`src/rtl/multiplicador_fp_secuencial.sv`:
```
// ---------------------------------------------------------------------------
// multiplicador_fp_secuencial
//
// Sequential binary32 multiplier front end. It unpacks both operands and
// produces the sign and the biased, not yet normalized exponent. The 48-bit
// mantissa product is built by a radix-2 shift-and-add loop that retires one
// multiplier bit per clock. The registered results feed the normalizer.
//
// Ports:
//   clk        system clock, rising edge
//   rst        asynchronous, active-high reset
//   Inicio     start request, only looked at while idle
//   Op_A/Op_B  binary32 operands, captured on the accepting edge
//   Ocupado    high whenever the core is not idle
//   Listo      one-cycle pulse marking a freshly loaded result
//   Signo_mul  result sign
//   Exp_resul  biased exponent before normalization (9 bits)
//   Producto   48-bit mantissa product, binary point between bits 46 and 45
// ---------------------------------------------------------------------------
module multiplicador_fp_secuencial (
    input  logic        clk,
    input  logic        rst,
    input  logic        Inicio,
    input  logic [31:0] Op_A,
    input  logic [31:0] Op_B,
    output logic        Ocupado,
    output logic        Listo,
    output logic        Signo_mul,
    output logic [8:0]  Exp_resul,
    output logic [47:0] Producto
);

    typedef enum logic [1:0] {
        IDLE = 2'd0,
        CALC = 2'd1,
        DONE = 2'd2
    } state_t;

    localparam logic [8:0]  BIAS      = 9'd127;
    localparam logic [8:0]  EXP_SAT   = 9'h1FF;
    localparam logic [47:0] PROD_SAT  = 48'h4000_0000_0000;
    localparam logic [4:0]  LAST_ITER = 5'd23;

    state_t      state_q, state_d;
    logic [47:0] acc_q, acc_d;
    logic [47:0] mcand_q, mcand_d;
    logic [23:0] mplier_q, mplier_d;
    logic [4:0]  count_q, count_d;
    // Sign/exponent of the operation in flight; they only reach the
    // outputs when the product is complete.
    logic        sign_q, sign_d;
    logic [8:0]  exp_q, exp_d;
    logic        signo_mul_q, signo_mul_d;
    logic [8:0]  exp_resul_q, exp_resul_d;
    logic [47:0] producto_q, producto_d;

    // Operand unpacking
    logic [7:0]  ea, eb;
    logic [8:0]  exp_sum;
    logic        sign_in;
    logic [47:0] acc_sum;

    assign ea      = Op_A[30:23];
    assign eb      = Op_B[30:23];
    assign exp_sum = {1'b0, ea} + {1'b0, eb};
    assign sign_in = Op_A[31] ^ Op_B[31];

    // Accumulator after this cycle's conditional add
    assign acc_sum = mplier_q[0] ? (acc_q + mcand_q) : acc_q;

    always_comb begin
        state_d     = state_q;
        acc_d       = acc_q;
        mcand_d     = mcand_q;
        mplier_d    = mplier_q;
        count_d     = count_q;
        sign_d      = sign_q;
        exp_d       = exp_q;
        signo_mul_d = signo_mul_q;
        exp_resul_d = exp_resul_q;
        producto_d  = producto_q;

        case (state_q)
            IDLE: begin
                if (Inicio) begin
                    if (ea == 8'd0 || eb == 8'd0) begin
                        // Zero or denormal operand: flush to zero
                        signo_mul_d = sign_in;
                        exp_resul_d = 9'd0;
                        producto_d  = 48'd0;
                        state_d     = DONE;
                    end else if (ea == 8'hFF || eb == 8'hFF) begin
                        // Inf/NaN: saturate, mantissa looks like 1.0
                        signo_mul_d = sign_in;
                        exp_resul_d = EXP_SAT;
                        producto_d  = PROD_SAT;
                        state_d     = DONE;
                    end else if (exp_sum <= BIAS) begin
                        // Biased exponent would be 0 or negative
                        signo_mul_d = sign_in;
                        exp_resul_d = 9'd0;
                        producto_d  = 48'd0;
                        state_d     = DONE;
                    end else begin
                        // Range here is 1..381, fits 9 bits without wrap
                        sign_d   = sign_in;
                        exp_d    = exp_sum - BIAS;
                        acc_d    = 48'd0;
                        mcand_d  = {24'd0, 1'b1, Op_A[22:0]};
                        mplier_d = {1'b1, Op_B[22:0]};
                        count_d  = 5'd0;
                        state_d  = CALC;
                    end
                end
            end

            CALC: begin
                acc_d    = acc_sum;
                mcand_d  = {mcand_q[46:0], 1'b0};
                mplier_d = {1'b0, mplier_q[23:1]};
                count_d  = count_q + 5'd1;
                if (count_q == LAST_ITER) begin
                    // Final bit retired: publish the complete product only
                    producto_d  = acc_sum;
                    signo_mul_d = sign_q;
                    exp_resul_d = exp_q;
                    count_d     = 5'd0;
                    state_d     = DONE;
                end
            end

            DONE: begin
                state_d = IDLE;
            end

            default: begin
                state_d = IDLE;
            end
        endcase
    end

    always_ff @(posedge clk or posedge rst) begin
        if (rst) begin
            state_q     <= IDLE;
            acc_q       <= 48'd0;
            mcand_q     <= 48'd0;
            mplier_q    <= 24'd0;
            count_q     <= 5'd0;
            sign_q      <= 1'b0;
            exp_q       <= 9'd0;
            signo_mul_q <= 1'b0;
            exp_resul_q <= 9'd0;
            producto_q  <= 48'd0;
        end else begin
            state_q     <= state_d;
            acc_q       <= acc_d;
            mcand_q     <= mcand_d;
            mplier_q    <= mplier_d;
            count_q     <= count_d;
            sign_q      <= sign_d;
            exp_q       <= exp_d;
            signo_mul_q <= signo_mul_d;
            exp_resul_q <= exp_resul_d;
            producto_q  <= producto_d;
        end
    end

    assign Ocupado   = (state_q != IDLE);
    assign Listo     = (state_q == DONE);
    assign Signo_mul = signo_mul_q;
    assign Exp_resul = exp_resul_q;
    assign Producto  = producto_q;

endmodule

```
`config.mk`:
```
export PLATFORM = ihp-sg13g2
export DESIGN_NAME = multiplicador_fp_secuencial
export DESIGN_NICKNAME = d
export VERILOG_FILES = /design/src/rtl/multiplicador_fp_secuencial.sv
export SDC_FILE = /design/constraint.sdc
export NUM_CORES = 1
export LEC_CHECK = 0
export BUFFER_PORTS_ARGS = -buffer_cell sg13g2_buf_2
export CORE_MARGIN = 35
export CORE_UTILIZATION = 65
export CTS_CLUSTER_SIZE = 6
export DETAILED_ROUTE_END_ITERATION = 7
export PLACE_DENSITY = 0.95
export SLEW_MARGIN = 20
export SYNTH_ARGS = -nofsm -noshare
export SYNTH_HDL_FRONTEND = slang
export SYNTH_SLANG_ARGS = --single-unit
```
`constraint.sdc`:
```
create_clock -name clk -period 6.2 [get_ports clk]
set_input_delay 0.93 -clock clk [delete_from_list [all_inputs] [get_ports clk]]
set_output_delay 0.93 -clock clk [all_outputs]
set_load 0.02 [all_outputs]
```
## Word-level counts from Yosys, hierarchy flattened

Index checks and enable logic that the tools add are counted.
W data, S select, Z words.

- Register bits: 195
- Bits in latches: 0
- RAM bits: 0
- Memory bits (read-only): 0
- Output and inout port bits: 60
- Word-level logic and storage cells: 87
- Memories: 0

- Add/subtract/negate cells: 4
- Multipliers: 0
- Div/mod/pow operators: 0
- Magnitude comparators: 1
- Equal/unequal tests: 11
- Shift operators: 0
- Muxes and demuxes: 46
- Bitwise operators: 4
- Reductions and logical operators: 11

Operators with widths:

| cell | count |
|---|---|
| $mux W48 | 14 |
| $pmux W48 S2 | 3 |
| $mux W24 | 4 |
| $add A48 B48 Y48 | 1 |
| $pmux W24 S2 | 1 |
| $mux W9 | 5 |
| $mux W5 | 5 |
| $pmux W9 S2 | 1 |
| $eq A8 B8 Y1 const B | 2 |
| $logic_not A8 Y1 | 2 |
| $mux W2 | 5 |
| $ne A2 B2 Y1 const B | 5 |
| $pmux W5 S2 | 1 |
| $reduce_and A5 Y1 | 2 |
| $add A8 B8 Y9 | 1 |
| $le A9 B7 Y1 const B | 1 |
| $sub A9 B7 Y9 const B | 1 |
| $add A5 B1 Y5 const B | 1 |
| $eq A5 B5 Y1 const B | 1 |
| $mux W1 | 5 |
| $ne A4 B4 Y1 const B | 1 |
| $pmux W2 S2 | 1 |
| $reduce_and A4 Y1 | 1 |
| $reduce_bool A2 Y1 | 2 |
| 8 further kinds | 11 |

## Logic depth before layout (Yosys ltp)

Gate-level depths: netlist (run 1).

- Depth in word-level cells: 7
- Gate-level depth with buffers: 17
- Mapped depth without buffers: 13

## Worst setup path before layout (run 1)

Ideal clock, no wire load.

- Path kind: in2reg
- From: input port Op_A[23]
- To: register producto_q[18] (netlist: Producto[18])
- Arrival: 2.648 ns
- Slack: 3.430 ns
- Cell stages on the path: 15
- Path buffers: 4
- Path through: buf_2 -> a21o_1 -> a221oi_1 -> o21ai_1 -> a21o_1 -> buf_1 -> a21oi_1 -> o21ai_1 -> a21o_1 -> o21ai_1 -> a21oi_1 -> buf_2 -> inv_1 -> buf_2 -> mux2_1

- Cells in the longest elaborated chain, start to end: 6
- Elaborated cells between the ends (all ways): 12

Ends and longest elaborated chain:

| element | line | source |
|---|---|---|
| from (decl) | 24 | `input logic [31:0] Op_A,` |
| parallel branches: the longest is 6 deep, another holds $add A8 B8 Y9 | - |  |
| to (signal assigned) | 164 | `producto_q <= producto_d;` |
| to (decl) | 55 | `logic [47:0] producto_q, producto_d;` |

Several ways; the timed one is not identified. The select of a mux whose other input is x is not followed.
A chain may end at the register's enable or synchronous reset.

## Final worst setup path (run 1)

- From: input port Op_A[24]
- To: register mplier_q[6]

- Cells in the longest elaborated chain, start to end: 4
- Elaborated cells between the ends (all ways): 10

Ends and longest elaborated chain:

| element | line | source |
|---|---|---|
| $add A8 B8 Y9 (tied with other cells) | 65 | `assign exp_sum = {1'b0, ea} + {1'b0, eb};` |
| $le A9 B7 Y1 (tied with other cells) | 98 | `end else if (exp_sum <= BIAS) begin` |
| $ne A2 B2 Y1 (no line) | - |  |
| $reduce_and A5 Y1 (no line) (*) | - |  |
| to (signal assigned) | 158 | `mplier_q <= mplier_d;` |
| to (decl) | 47 | `logic [23:0] mplier_q, mplier_d;` |

Every way passes the cells marked *; elsewhere a longest branch is shown, timed or not.

==> run summary, run 1 <==
Outcome: complete, but fails checks
Failing checks: fanout limit
Cell with the most instances after synthesis: dfrbpq_1
TritonCTS clock tree: built
Synthesized cell area: 0.02216 mm²
Worst slack, placed: 2.565 ns
Filler cells: 1393
Mapped Avg Cell Area: 14.85 µm²
Routed vias: 11460
# H-tree levels: 5
Worst setup EP type: flop
Antenna viol nets, final: 0
Initial antenna violation count: 0
CP Max Fanout: 8
Synthesis-to-layout area growth: 10.82%
Worst skew pair latency: 0.38 ns
Initial core utilization: 0.6627
Most frequent cell on the critical path: buf_1
FF/Latch Area: 0.009553 mm²
Setup WS post-layout: 2.845 ns
Ant. Diodes: 0
Die Width: 254.6 µm
GRT Total Usage: 0.09624
Max Freq: 298.1 MHz
Worst Hold Class: reg -> reg
Pleak: 0.7384 µW
Cell taking the most area after synthesis: dfrbpq_1
Clk buf depth: 3
Worst hold slack: 0.2814 ns
Multi-input logic area: 0.01094 mm²
Worst flop-to-flop path endpoint: acc_q[46]$_DFFE_PP0P_
Synth Register Bits: 195
Slew @ Worst Pin: 0.5191 ns
CP max stage cell: a21oi_1
Pwr per Cell Area: 243.3 mW/mm²
Period utilization: 0.5411
Clock Skews: 0.01062 ns
WP data arrival: 3.60 ns
R2r startpoint: mcand_q[0]$_DFFE_PP0P_
Cells along the critical path: buf_2, a21o_1, a221oi_1, o21ai_1, a21o_1, a21oi_1, o21ai_1, a21o_1, o21ai_1, a21oi_1, a21oi_1, buf_1, buf_1, buf_1, buf_1, buf_1, nand2_1, o21ai_1
Hold Buf Count CTS: 0
Post-CTS Setup Repair Bufs: 0
Final Max Slew Viols: 0
WS Path Type: in -> reg
RSZ-0062 raised after global routing: false
Post-DP HPWL: 35400 µm
Distinct cell type count after synthesis: 36
Post-synth top cells: 195 x dfrbpq_1, 170 x nand2_1, 165 x o21ai_1, 108 x nor2_1, 103 x buf_1
IO Port Bufs: 126
Clk sinks: 195
Hold Path Sink: exp_q[1]$_DFFE_PP0P_
GP Congestion: 0.5276
Util after Layout: 0.7344
Post-synthesis cell count: 1492
Min Clock Period, post-route: 3.355 ns
Hold path depth: 2
Non-Filler Instances: 1658
Core ar.: 0.03344 mm²
Worst vdd ir: 5.491 mV
Hold path startpoint: exp_q[1]$_DFFE_PP0P_
CTS buffer count: 49
DIE AREA: 0.06484 mm²
CP Launch Type: input port
Setup violations, final: 0
Critical path's largest stage delay: 0.27 ns
Vias/cell: 6.911
R2R Setup Slk: 3.39 ns
Placed Instances: 1606
First-pass GRT wire length: 74870 µm
Proportion of layout cells with a drive suffix above 1: 0.1128
Ports: 127
Req. time, crit path: 6.45 ns
Most used DFF post-synth: dfrbpq_1
DRT Pass-1 Iters: 5
Final wirelength: 48600 µm
Pin count of the biggest net entering global routing: 17
Setup tns final: 0 ns
N_taps: 0
Cts repair resizes: 0
Max Cap Viol: 0
Final hold viol count: 0
Sequential area share after synthesis: 0.4311
DRC: 0
Row count: 48
Vias in the first global route: 10850
Top cells by area, synth: dfrbpq_1 43%, o21ai_1 6.8%, nand2_1 5.6%
R2R depth: 13
Max-fanout violation count: 1
Slew headroom: 0.7930
Grt ovf: 0
Wirelength per Cell: 29.31 µm
Synth Net Count: 1559
Post-synth top area share: 0.4311
Clk pin slew, worst setup/hold paths: 0.03 ns
Synth warnings: 1
Root buffer cell: buf_8
Die H: 254.6 µm
Drt initial violations: 927
Fin nets: 1724
==> placed cells by master, fill, tap and decap left out, types with 2 or more instances in the layout <==
cell,n
nor4_1,10
nor2b_1,14
and3_1,12
nor3_1,36
nor2_2,2
nand2b_1,19
xor2_1,55
buf_16,16
buf_1,137
a22oi_1,49
or3_1,3
xnor2_1,81
nor2_1,108
o21ai_1,165
a21oi_2,2
mux2_1,33
or4_1,4
inv_1,78
and2_1,58
nand2_1,170
a21o_1,71
buf_2,126
dfrbpq_1,195
nor4_2,2
nand4_1,16
or2_1,13
nand2_2,3
nand3b_1,9
a21oi_1,92
a221oi_1,17
buf_8,33
and4_1,2
nand3_1,24
==> per-layer routing <==
metal | up-vias | wire length [µm] | track usage
Metal5 | - | 70 | 0
Metal4 | 12 | 4216 | 0.01113
Metal3 | 646 | 19500 | 0.1380
Metal2 | 5303 | 24810 | 0.2482
Metal1 | 5497 | - | -
==> power breakdown <==
group / switching [µW] / internal [µW]
logic: 1170 / 831
clock network: 391 / 767
registers: 362 / 2450
==> how the worst max path moves through the flow <==
stage               slack, ns                  endpoint  startpoint  depth (start not counted)
floorplan                1.76  Exp_resul[0]$_DFFE_PP0P_         rst                          1
global placement         2.68  mplier_q[12]$_DFFE_PP0P_    Op_A[23]                         18
detailed placement       2.56   mplier_q[8]$_DFFE_PP0P_    Op_A[24]                         18
CTS                      2.90   mplier_q[8]$_DFFE_PP0P_    Op_A[24]                         18
global route             2.66   mplier_q[8]$_DFFE_PP0P_    Op_A[24]                         18
finish                   2.85   mplier_q[6]$_DFFE_PP0P_    Op_A[24]                         18
==> stage by stage <==
step                power (µW)  cell area, µm²
finish                    5976           24560
global route              6263           24560
CTS                       5948           24560
detailed placement        4726           23040
global placement          4614           23040
floorplan                 4224           22160
==> sequential cells by signal (all words and copies together) (netlist names) <==
| name | flops |
|---|---|
| acc_q | 48 |
| Producto | 48 |
| count_q | 5 |
| Exp_resul | 9 |
| exp_q | 9 |
| mcand_q | 48 |
| state_q | 2 |
| sign_q | 1 |
| Signo_mul | 1 |
| mplier_q | 24 |
==> cell families (layout without fill, tap and decap cells) <==
group	Yosys count	in the layout	synth area share
AOI/OAI and AO/OA	396	396	0.1823
xor gates and xnor gates	136	136	0.08909
muxes	34	34	0.02792
DFF	195	195	0.4311
buffers and inverters	224	390	0.07525
and+or+nand+nor	507	507	0.1943
==> area by class of cell <==
type,instances,share of cell area
clock buffers,49,0.06124
clock inverters,3,0.0006649
inverters,75,0.01662
multi-input cells,1073,0.4455
flip-flops and latches,195,0.3890
repair buffers,263,0.08703
==> critical path, delay by kind of cell <==
kind	cells	cell delay (ns)
AOI/OAI and AO/OA	11	1.55
and+or+nand+nor	1	0.08
buffers and inverters	6	1.01
(Power assumes the default switching activity.)
==> inputs of run 2 (changes only) <==
--- a/config.mk
+++ b/config.mk
@@ -7,10 +7,10 @@
 export LEC_CHECK = 0
 export BUFFER_PORTS_ARGS = -buffer_cell sg13g2_buf_2
 export CORE_MARGIN = 35
-export CORE_UTILIZATION = 65
+export CORE_UTILIZATION = 60
 export CTS_CLUSTER_SIZE = 6
 export DETAILED_ROUTE_END_ITERATION = 7
-export PLACE_DENSITY = 0.95
+export PLACE_DENSITY = 0.91
 export SLEW_MARGIN = 20
 export SYNTH_ARGS = -nofsm -noshare
 export SYNTH_HDL_FRONTEND = slang
==> constraint.sdc (replaced) <==
create_clock -name clk -period 3.5 [get_ports clk]
set_input_delay 0.525 -clock clk [delete_from_list [all_inputs] [get_ports clk]]
set_output_delay 0.525 -clock clk [all_outputs]
set_load 0.02 [all_outputs]
==> run summary, run 2 (synthesized netlist as in run 1, its figures left out) <==
Die Width: 262.2 µm (+3.0%)
Initial antenna violation count: 0 (unchanged)
Slew @ Worst Pin: 0.4877 ns (-0.03142 ns)
Pleak: 0.9029 µW (+22%)
CP Launch Type: flop
Initial core utilization: 0.6107 (-0.05195)
Worst setup EP type: flop
N_taps: 0 (unchanged)
Failing checks: fanout limit
Final wirelength: 46720 µm (-3.9%)
Leading cell type in the layout, fill and taps excluded: dfrbpq_1
Clock Skews: 0.02844 ns (+0.01783 ns)
Final Max Slew Viols: 0 (unchanged)
Most frequent cells in the layout: 195 x dfrbpq_1, 170 x nand2_1, 165 x o21ai_1
Outcome: complete, but fails checks
R2r startpoint: mcand_q[0]$_DFFE_PP0P_
Filler cells: 1683 (+21%)
R2R depth: 13 (unchanged)
Ant. Diodes: 0 (unchanged)
DIE AREA: 0.06874 mm² (+6.0%)
Vias in the first global route: 10760 (-0.88%)
WS Path Type: reg -> reg
Antenna viol nets, final: 0 (unchanged)
Hold Buf Count CTS: 0 (unchanged)
Routed vias: 11130 (-2.9%)
Max Cap Viol: 0 (unchanged)
Max Freq: 358.3 MHz
Setup violations, final: 0 (unchanged)
Post-DP HPWL: 36170 µm (+2.2%)
Non-Filler Instances: 1657 (-0.060%)
Proportion of layout cells with a drive suffix above 1: 0.1159 (+0.003086)
Root buffer cell: buf_8
Drt initial violations: 805 (-13%)
Hold path startpoint: exp_q[5]$_DFFE_PP0P_
RSZ-0062 raised after global routing: false
DRC: 0 (unchanged)
WP data arrival: 3.06 ns (-0.54 ns)
Row count: 50 (+4.2%)
First-pass GRT wire length: 72680 µm (-2.9%)
Worst skew pair latency: 0.39 ns (about the same)
Wirelength per Cell: 28.19 µm (-3.8%)
Worst Hold Class: reg -> reg
Pin count of the biggest net entering global routing: 17 (unchanged)
# H-tree levels: 5 (unchanged)
Hold Path Sink: Exp_resul[5]$_DFFE_PP0P_
Req. time, crit path: 3.77 ns (-2.68 ns)
Min Clock Period, post-route: 2.791 ns
Die H: 262.2 µm (+3.0%)
FF/Latch Area: 0.009553 mm² (unchanged)
Grt ovf: 0 (unchanged)
Period utilization: 0.7974
Hold path depth: 2 (unchanged)
IO Port Bufs: 126 (unchanged)
Synthesis-to-layout area growth: 10.83% (about the same)
GRT Total Usage: 0.08747 (-0.008778)
Clk buf depth: 3 (unchanged)
Fin nets: 1723 (-0.058%)
Worst flop-to-flop path endpoint: Producto[46]$_DFFE_PP0P_
Final hold viol count: 0 (unchanged)
CP Max Fanout: 7 (-1)
Cts repair resizes: 0 (unchanged)
Worst vdd ir: 8.515 mV (+55%)
Max-fanout violation count: 1 (unchanged)
TritonCTS clock tree: built
GP Congestion: 0.5208 (-1.3%)
Placed Instances: 1605 (-0.062%)
Vias/cell: 6.715 (-2.8%)
Core ar.: 0.03629 mm² (+8.5%)
Setup tns final: 0 ns (unchanged)
Clk sinks: 195 (unchanged)
Slew headroom: 0.8055 (+0.01253)
Pwr per Cell Area: 427.2 mW/mm² (+76%)
Multi-input logic area: 0.01094 mm² (unchanged)
Ports: 127 (unchanged)
Post-CTS Setup Repair Bufs: 0 (unchanged)
DRT Pass-1 Iters: 5 (unchanged)
R2R Setup Slk: 0.71 ns (-2.68 ns)
CTS buffer count: 49 (unchanged)
Clk pin slew, worst setup/hold paths: 0.03 ns (about the same)
==> run 2: final cells by class <==
cell class | instances | area share
inverter | 75 | 0.01669
clock buffer | 49 | 0.06124
multi-input combinational | 1073 | 0.4454
clock inverter | 3 | 0.0006648
sequential | 195 | 0.3889
timing repair buffer | 262 | 0.08702
==> run 2: layer usage <==
layer | share of wire | track usage | vias to the layer above | routed length, µm
Metal1 | - | - | 5496 | -
Metal2 | 0.53 | 0.2299 | 5149 | 24870
Metal3 | 0.41 | 0.1261 | 481 | 19100
Metal4 | 0.059 | 0.004867 | 0 | 2747
Metal5 | 0 | 0 | - | 0
==> run 2: metrics by stage <==
step,util,total power (µW),cell area (µm²),setup slack [ns],hold WS (ns)
after global placement,0.6350,8197,23040,0.7011,0.2712
after detailed placement,0.6350,8387,23040,0.5983,0.2759
final,0.6769,10490,24560,0.7092,0.2628
after CTS,0.6769,10470,24560,0.7309,0.2824
after global routing,0.6769,11040,24560,0.5318,0.2058
after floorplan,-,7460,22160,1.087,0.2616
==> run 2: worst max-delay path by stage <==
stage | end | startpoint | slack, ns
after detailed placement | mcand_q[37]$_DFFE_PP0P_ | Op_A[23] | 0.60
after floorplan | Exp_resul[0]$_DFFE_PP0P_ | rst | 1.09
after CTS | Producto[46]$_DFFE_PP0P_ | mcand_q[0]$_DFFE_PP0P_ | 0.73
after global placement | mcand_q[39]$_DFFE_PP0P_ | Op_A[23] | 0.70
final | Producto[46]$_DFFE_PP0P_ | mcand_q[0]$_DFFE_PP0P_ | 0.71
after global routing | acc_q[46]$_DFFE_PP0P_ | mcand_q[0]$_DFFE_PP0P_ | 0.53
==> run 2: critical path, cell delays in order, from the launching register on <==
cell      delay (ns)
dfrbpq_1        0.26
a21oi_2         0.09
o21ai_1         0.24
a221oi_1        0.29
nor4_2          0.23
o21ai_1         0.19
a21oi_2         0.15
nor3_2          0.08
a221oi_1        0.43
a21oi_1         0.18
xor2_1          0.14
nor2_1          0.17
nand2b_1        0.12
and3_1          0.11
==> run 2: report_power, final <==
group          total, µW  internal [µW]  switching, µW
sequential          4950           4340            614
clock               2050           1360            693
combinational       3490           1470           2010
==> inputs of run 3 (changes only) <==
--- a/config.mk
+++ b/config.mk
@@ -7,10 +7,10 @@
 export LEC_CHECK = 0
 export BUFFER_PORTS_ARGS = -buffer_cell sg13g2_buf_2
 export CORE_MARGIN = 35
-export CORE_UTILIZATION = 60
+export CORE_UTILIZATION = 54
 export CTS_CLUSTER_SIZE = 6
 export DETAILED_ROUTE_END_ITERATION = 7
-export PLACE_DENSITY = 0.91
+export PLACE_DENSITY = 0.87
 export SLEW_MARGIN = 20
 export SYNTH_ARGS = -nofsm -noshare
 export SYNTH_HDL_FRONTEND = slang
==> constraint.sdc (replaced) <==
create_clock -name clk -period 2.5 [get_ports clk]
set_input_delay 0.375 -clock clk [delete_from_list [all_inputs] [get_ports clk]]
set_output_delay 0.375 -clock clk [all_outputs]
set_load 0.02 [all_outputs]
==> run summary, run 3 (synthesized netlist as in run 1, its figures left out) <==
Outcome: complete, but fails checks
Failing checks: fanout limit
Int Pwr: 10130 µW (+41%)
Top cell family by delay on the critical path: compound AO/OA/AOI/OAI gates
WL Metal4: 2600 µm (-5.4%)
Worst skew pair latency: 0.38 ns (about the same)
Clock Skews: 0.006973 ns (-0.02147 ns)
DRT Pass-1 Iters: 5 (unchanged)
Setup violations, final: 0 (unchanged)
Worst Hold Class: in -> reg
Critical path's largest stage delay: 0.25 ns (-0.18 ns)
Proportion of layout cells with a drive suffix above 1: 0.1294 (+0.01350)
R2R Setup Slk: 0.19 ns (-0.51 ns)
Instance count on the critical path: 14 (+1)
Wirelength per Cell: 27.32 µm (-3.1%)
Final wirelength: 46030 µm (-1.5%)
Die H: 272.6 µm (+4.0%)
CP Launch Type: flop
TritonCTS clock tree: built
IO Port Bufs: 126 (unchanged)
Cells along the critical path: a21oi_2, o21ai_1, a221oi_1, o21ai_1, a22oi_1, o21ai_1, a221oi_1, buf_2, nor4_1, nor2_1, xnor2_1, nand2_2, a21o_1, a21o_1
Worst vdd ir: 11.13 mV (+31%)
Reg power frac: 0.471 (about the same)
Period utilization: 0.9222 (+0.1248)
Worst slack, placed: 0.03526 ns (-0.5631 ns)
First-pass GRT wire length: 71180 µm (-2.1%)
WS Path Type: reg -> reg
Net Sw Power: 4613 µW (+39%)
Die Width: 272.6 µm (+4.0%)
GP Congestion: 0.5169 (-0.75%)
Clk pin slew, worst setup/hold paths: 0.03 ns (about the same)
R2R depth: 14 (+1)
Req. time, crit path: 2.76 ns (-1.01 ns)
DRT Metal2 WL: 24150 µm (-2.9%)
Pin count of the biggest net entering global routing: 17 (unchanged)
GRT Total Usage: 0.08031 (-0.007152)
Most frequent cells in the layout: 195 x dfrbpq_1, 170 x nand2_1, 165 x o21ai_1
Clk buf depth: 3 (unchanged)
Ant. Diodes: 0 (unchanged)
Pwr per Cell Area: 590.0 mW/mm² (+38%)
Root buffer cell: buf_8
Routed vias: 10990 (-1.2%)
CP Max Fanout: 7 (unchanged)
Drt initial violations: 743 (-7.7%)
Min Clock Period, post-route: 2.305 ns (-0.4854 ns)
Synthesis-to-layout area growth: 12.80%
Row count: 52 (+4.0%)
Vias/cell: 6.522 (-2.9%)
Crit path capture: acc_q[32]$_DFFE_PP0P_
Slew @ Worst Pin: 0.4026 ns (-0.08516 ns)
Initial antenna violation count: 0 (unchanged)
Util after Layout: 0.6293 (-0.04753)
Antenna viol nets, final: 0 (unchanged)
Clk pwr share: 0.195 (about the same)
Placed Area: 0.02338 mm² (+1.5%)
Clk sinks: 195 (unchanged)
Hold Buf Count CTS: 0 (unchanged)
Post-DP HPWL: 35640 µm (-1.5%)
Initial core utilization: 0.5579 (-0.05278)
Leading cell type in the layout, fill and taps excluded: dfrbpq_1
N_taps: 0 (unchanged)
WP data arrival: 2.56 ns (-0.50 ns)
Final hold viol count: 0 (unchanged)
Metal3 wire length: 19260 µm (+0.83%)
Setup WS post-layout: 0.1946 ns (-0.5146 ns)
CP Buf/Inv Count: 1 (+1)
DIE AREA: 0.07430 mm² (+8.1%)
Core ar.: 0.03972 mm² (+9.5%)
Comb power frac: 0.335 (+0.003)
Max Cap Viol: 0 (unchanged)
Most frequent cell on the critical path: o21ai_1
CTS buffer count: 49 (unchanged)
Worst setup EP type: flop
Critical path origin: mcand_q[0]$_DFFE_PP0P_
Vias in the first global route: 10820 (+0.54%)
Max Freq: 433.8 MHz (+21%)
Filler cells: 1955 (+16%)
Pleak: 1.091 µW (+21%)
Fin nets: 1751 (+1.6%)
Final non-filler cell area: 0.02500 mm² (+1.8%)
Ports: 127 (unchanged)
Worst flop-to-flop path endpoint: acc_q[32]$_DFFE_PP0P_
Slew headroom: 0.8395 (+0.03397)
Grt ovf: 0 (unchanged)
R2r startpoint: mcand_q[0]$_DFFE_PP0P_
# H-tree levels: 5 (unchanged)
Switching share of power: 0.3128 (-0.003457)
Max-fanout violation count: 1 (unchanged)
Final Max Slew Viols: 0 (unchanged)
CP max stage cell: dfrbpq_1
DRC: 0 (unchanged)
## run 3: cell type report
class | instances | area [µm²] | area share
clock buffers | 49 | 1504 | 0.06017
clock inverters | 3 | 16.33 | 0.0006533
inverters | 75 | 410.1 | 0.01640
multi-input cells | 1073 | 10960 | 0.4385
flip-flops and latches | 195 | 9553 | 0.3822
repair buffers | 290 | 2553 | 0.1021
## run 3: stage by stage
step / TNS (ns) / cells / hold slack [ns] / total power (µW)
detailed placement: 0 / 1623 / 0.2768 / 11800
finish: 0 / 1685 / 0.1910 / 14750
global route: -0.01199 / 1685 / 0.1676 / 15530
CTS: 0 / 1675 / 0.1650 / 14710
floorplan: 0 / 1492 / 0.2616 / 10440
global placement: 0 / 1623 / 0.2713 / 11580
## run 3: worst min-delay path by stage
stage | from | to | slack (ns) | depth (start not counted)
global placement | mplier_q[13]$_DFFE_PP0P_ | mplier_q[13]$_DFFE_PP0P_ | 0.27 | 2
finish | Op_A[0] | mcand_q[0]$_DFFE_PP0P_ | 0.19 | 3
global route | Op_A[0] | mcand_q[0]$_DFFE_PP0P_ | 0.17 | 3
CTS | Op_A[0] | mcand_q[0]$_DFFE_PP0P_ | 0.16 | 3
detailed placement | exp_q[6]$_DFFE_PP0P_ | exp_q[6]$_DFFE_PP0P_ | 0.28 | 2
floorplan | mplier_q[10]$_DFFE_PP0P_ | mplier_q[10]$_DFFE_PP0P_ | 0.26 | 2
## run 3: power groups by stage
stage               Combinational (µW)  Sequential, µW  Clock, µW
floorplan                         3820            6620          0
global placement                  4680            6900          0
detailed placement                4840            6960          0
CTS                               4890            6930       2890
global route                      5440            7060       3020
finish                            4930            6940       2870
## run 3: routing by layer
| layer | share of wire | GRT usage | vias to the layer above |
|---|---|---|---|
| Metal1 | - | - | 5543 |
| Metal2 | 0.52 | 0.2059 | 5006 |
| Metal3 | 0.42 | 0.1207 | 437 |
| Metal4 | 0.056 | 0.003632 | 4 |
| Metal5 | 0.00052 | 0 | - |
## run 3: worst register-to-register path: cells and delay by family (launching register included)
kind                      cells  stage delay [ns]
and+or+nand+nor               3             0.35
AOI/OAI and AO/OA             9             1.36
xor gates and xnor gates      1             0.12
DFF                           1             0.25
buffers and inverters         1             0.12
## run 3: timing repair
| item | CTS | global route |
|---|---|---|
| resized for setup | 0 | 4 |
| setup endpoints to repair | 0 | 26 |
| setup buffers | 0 | 10 |
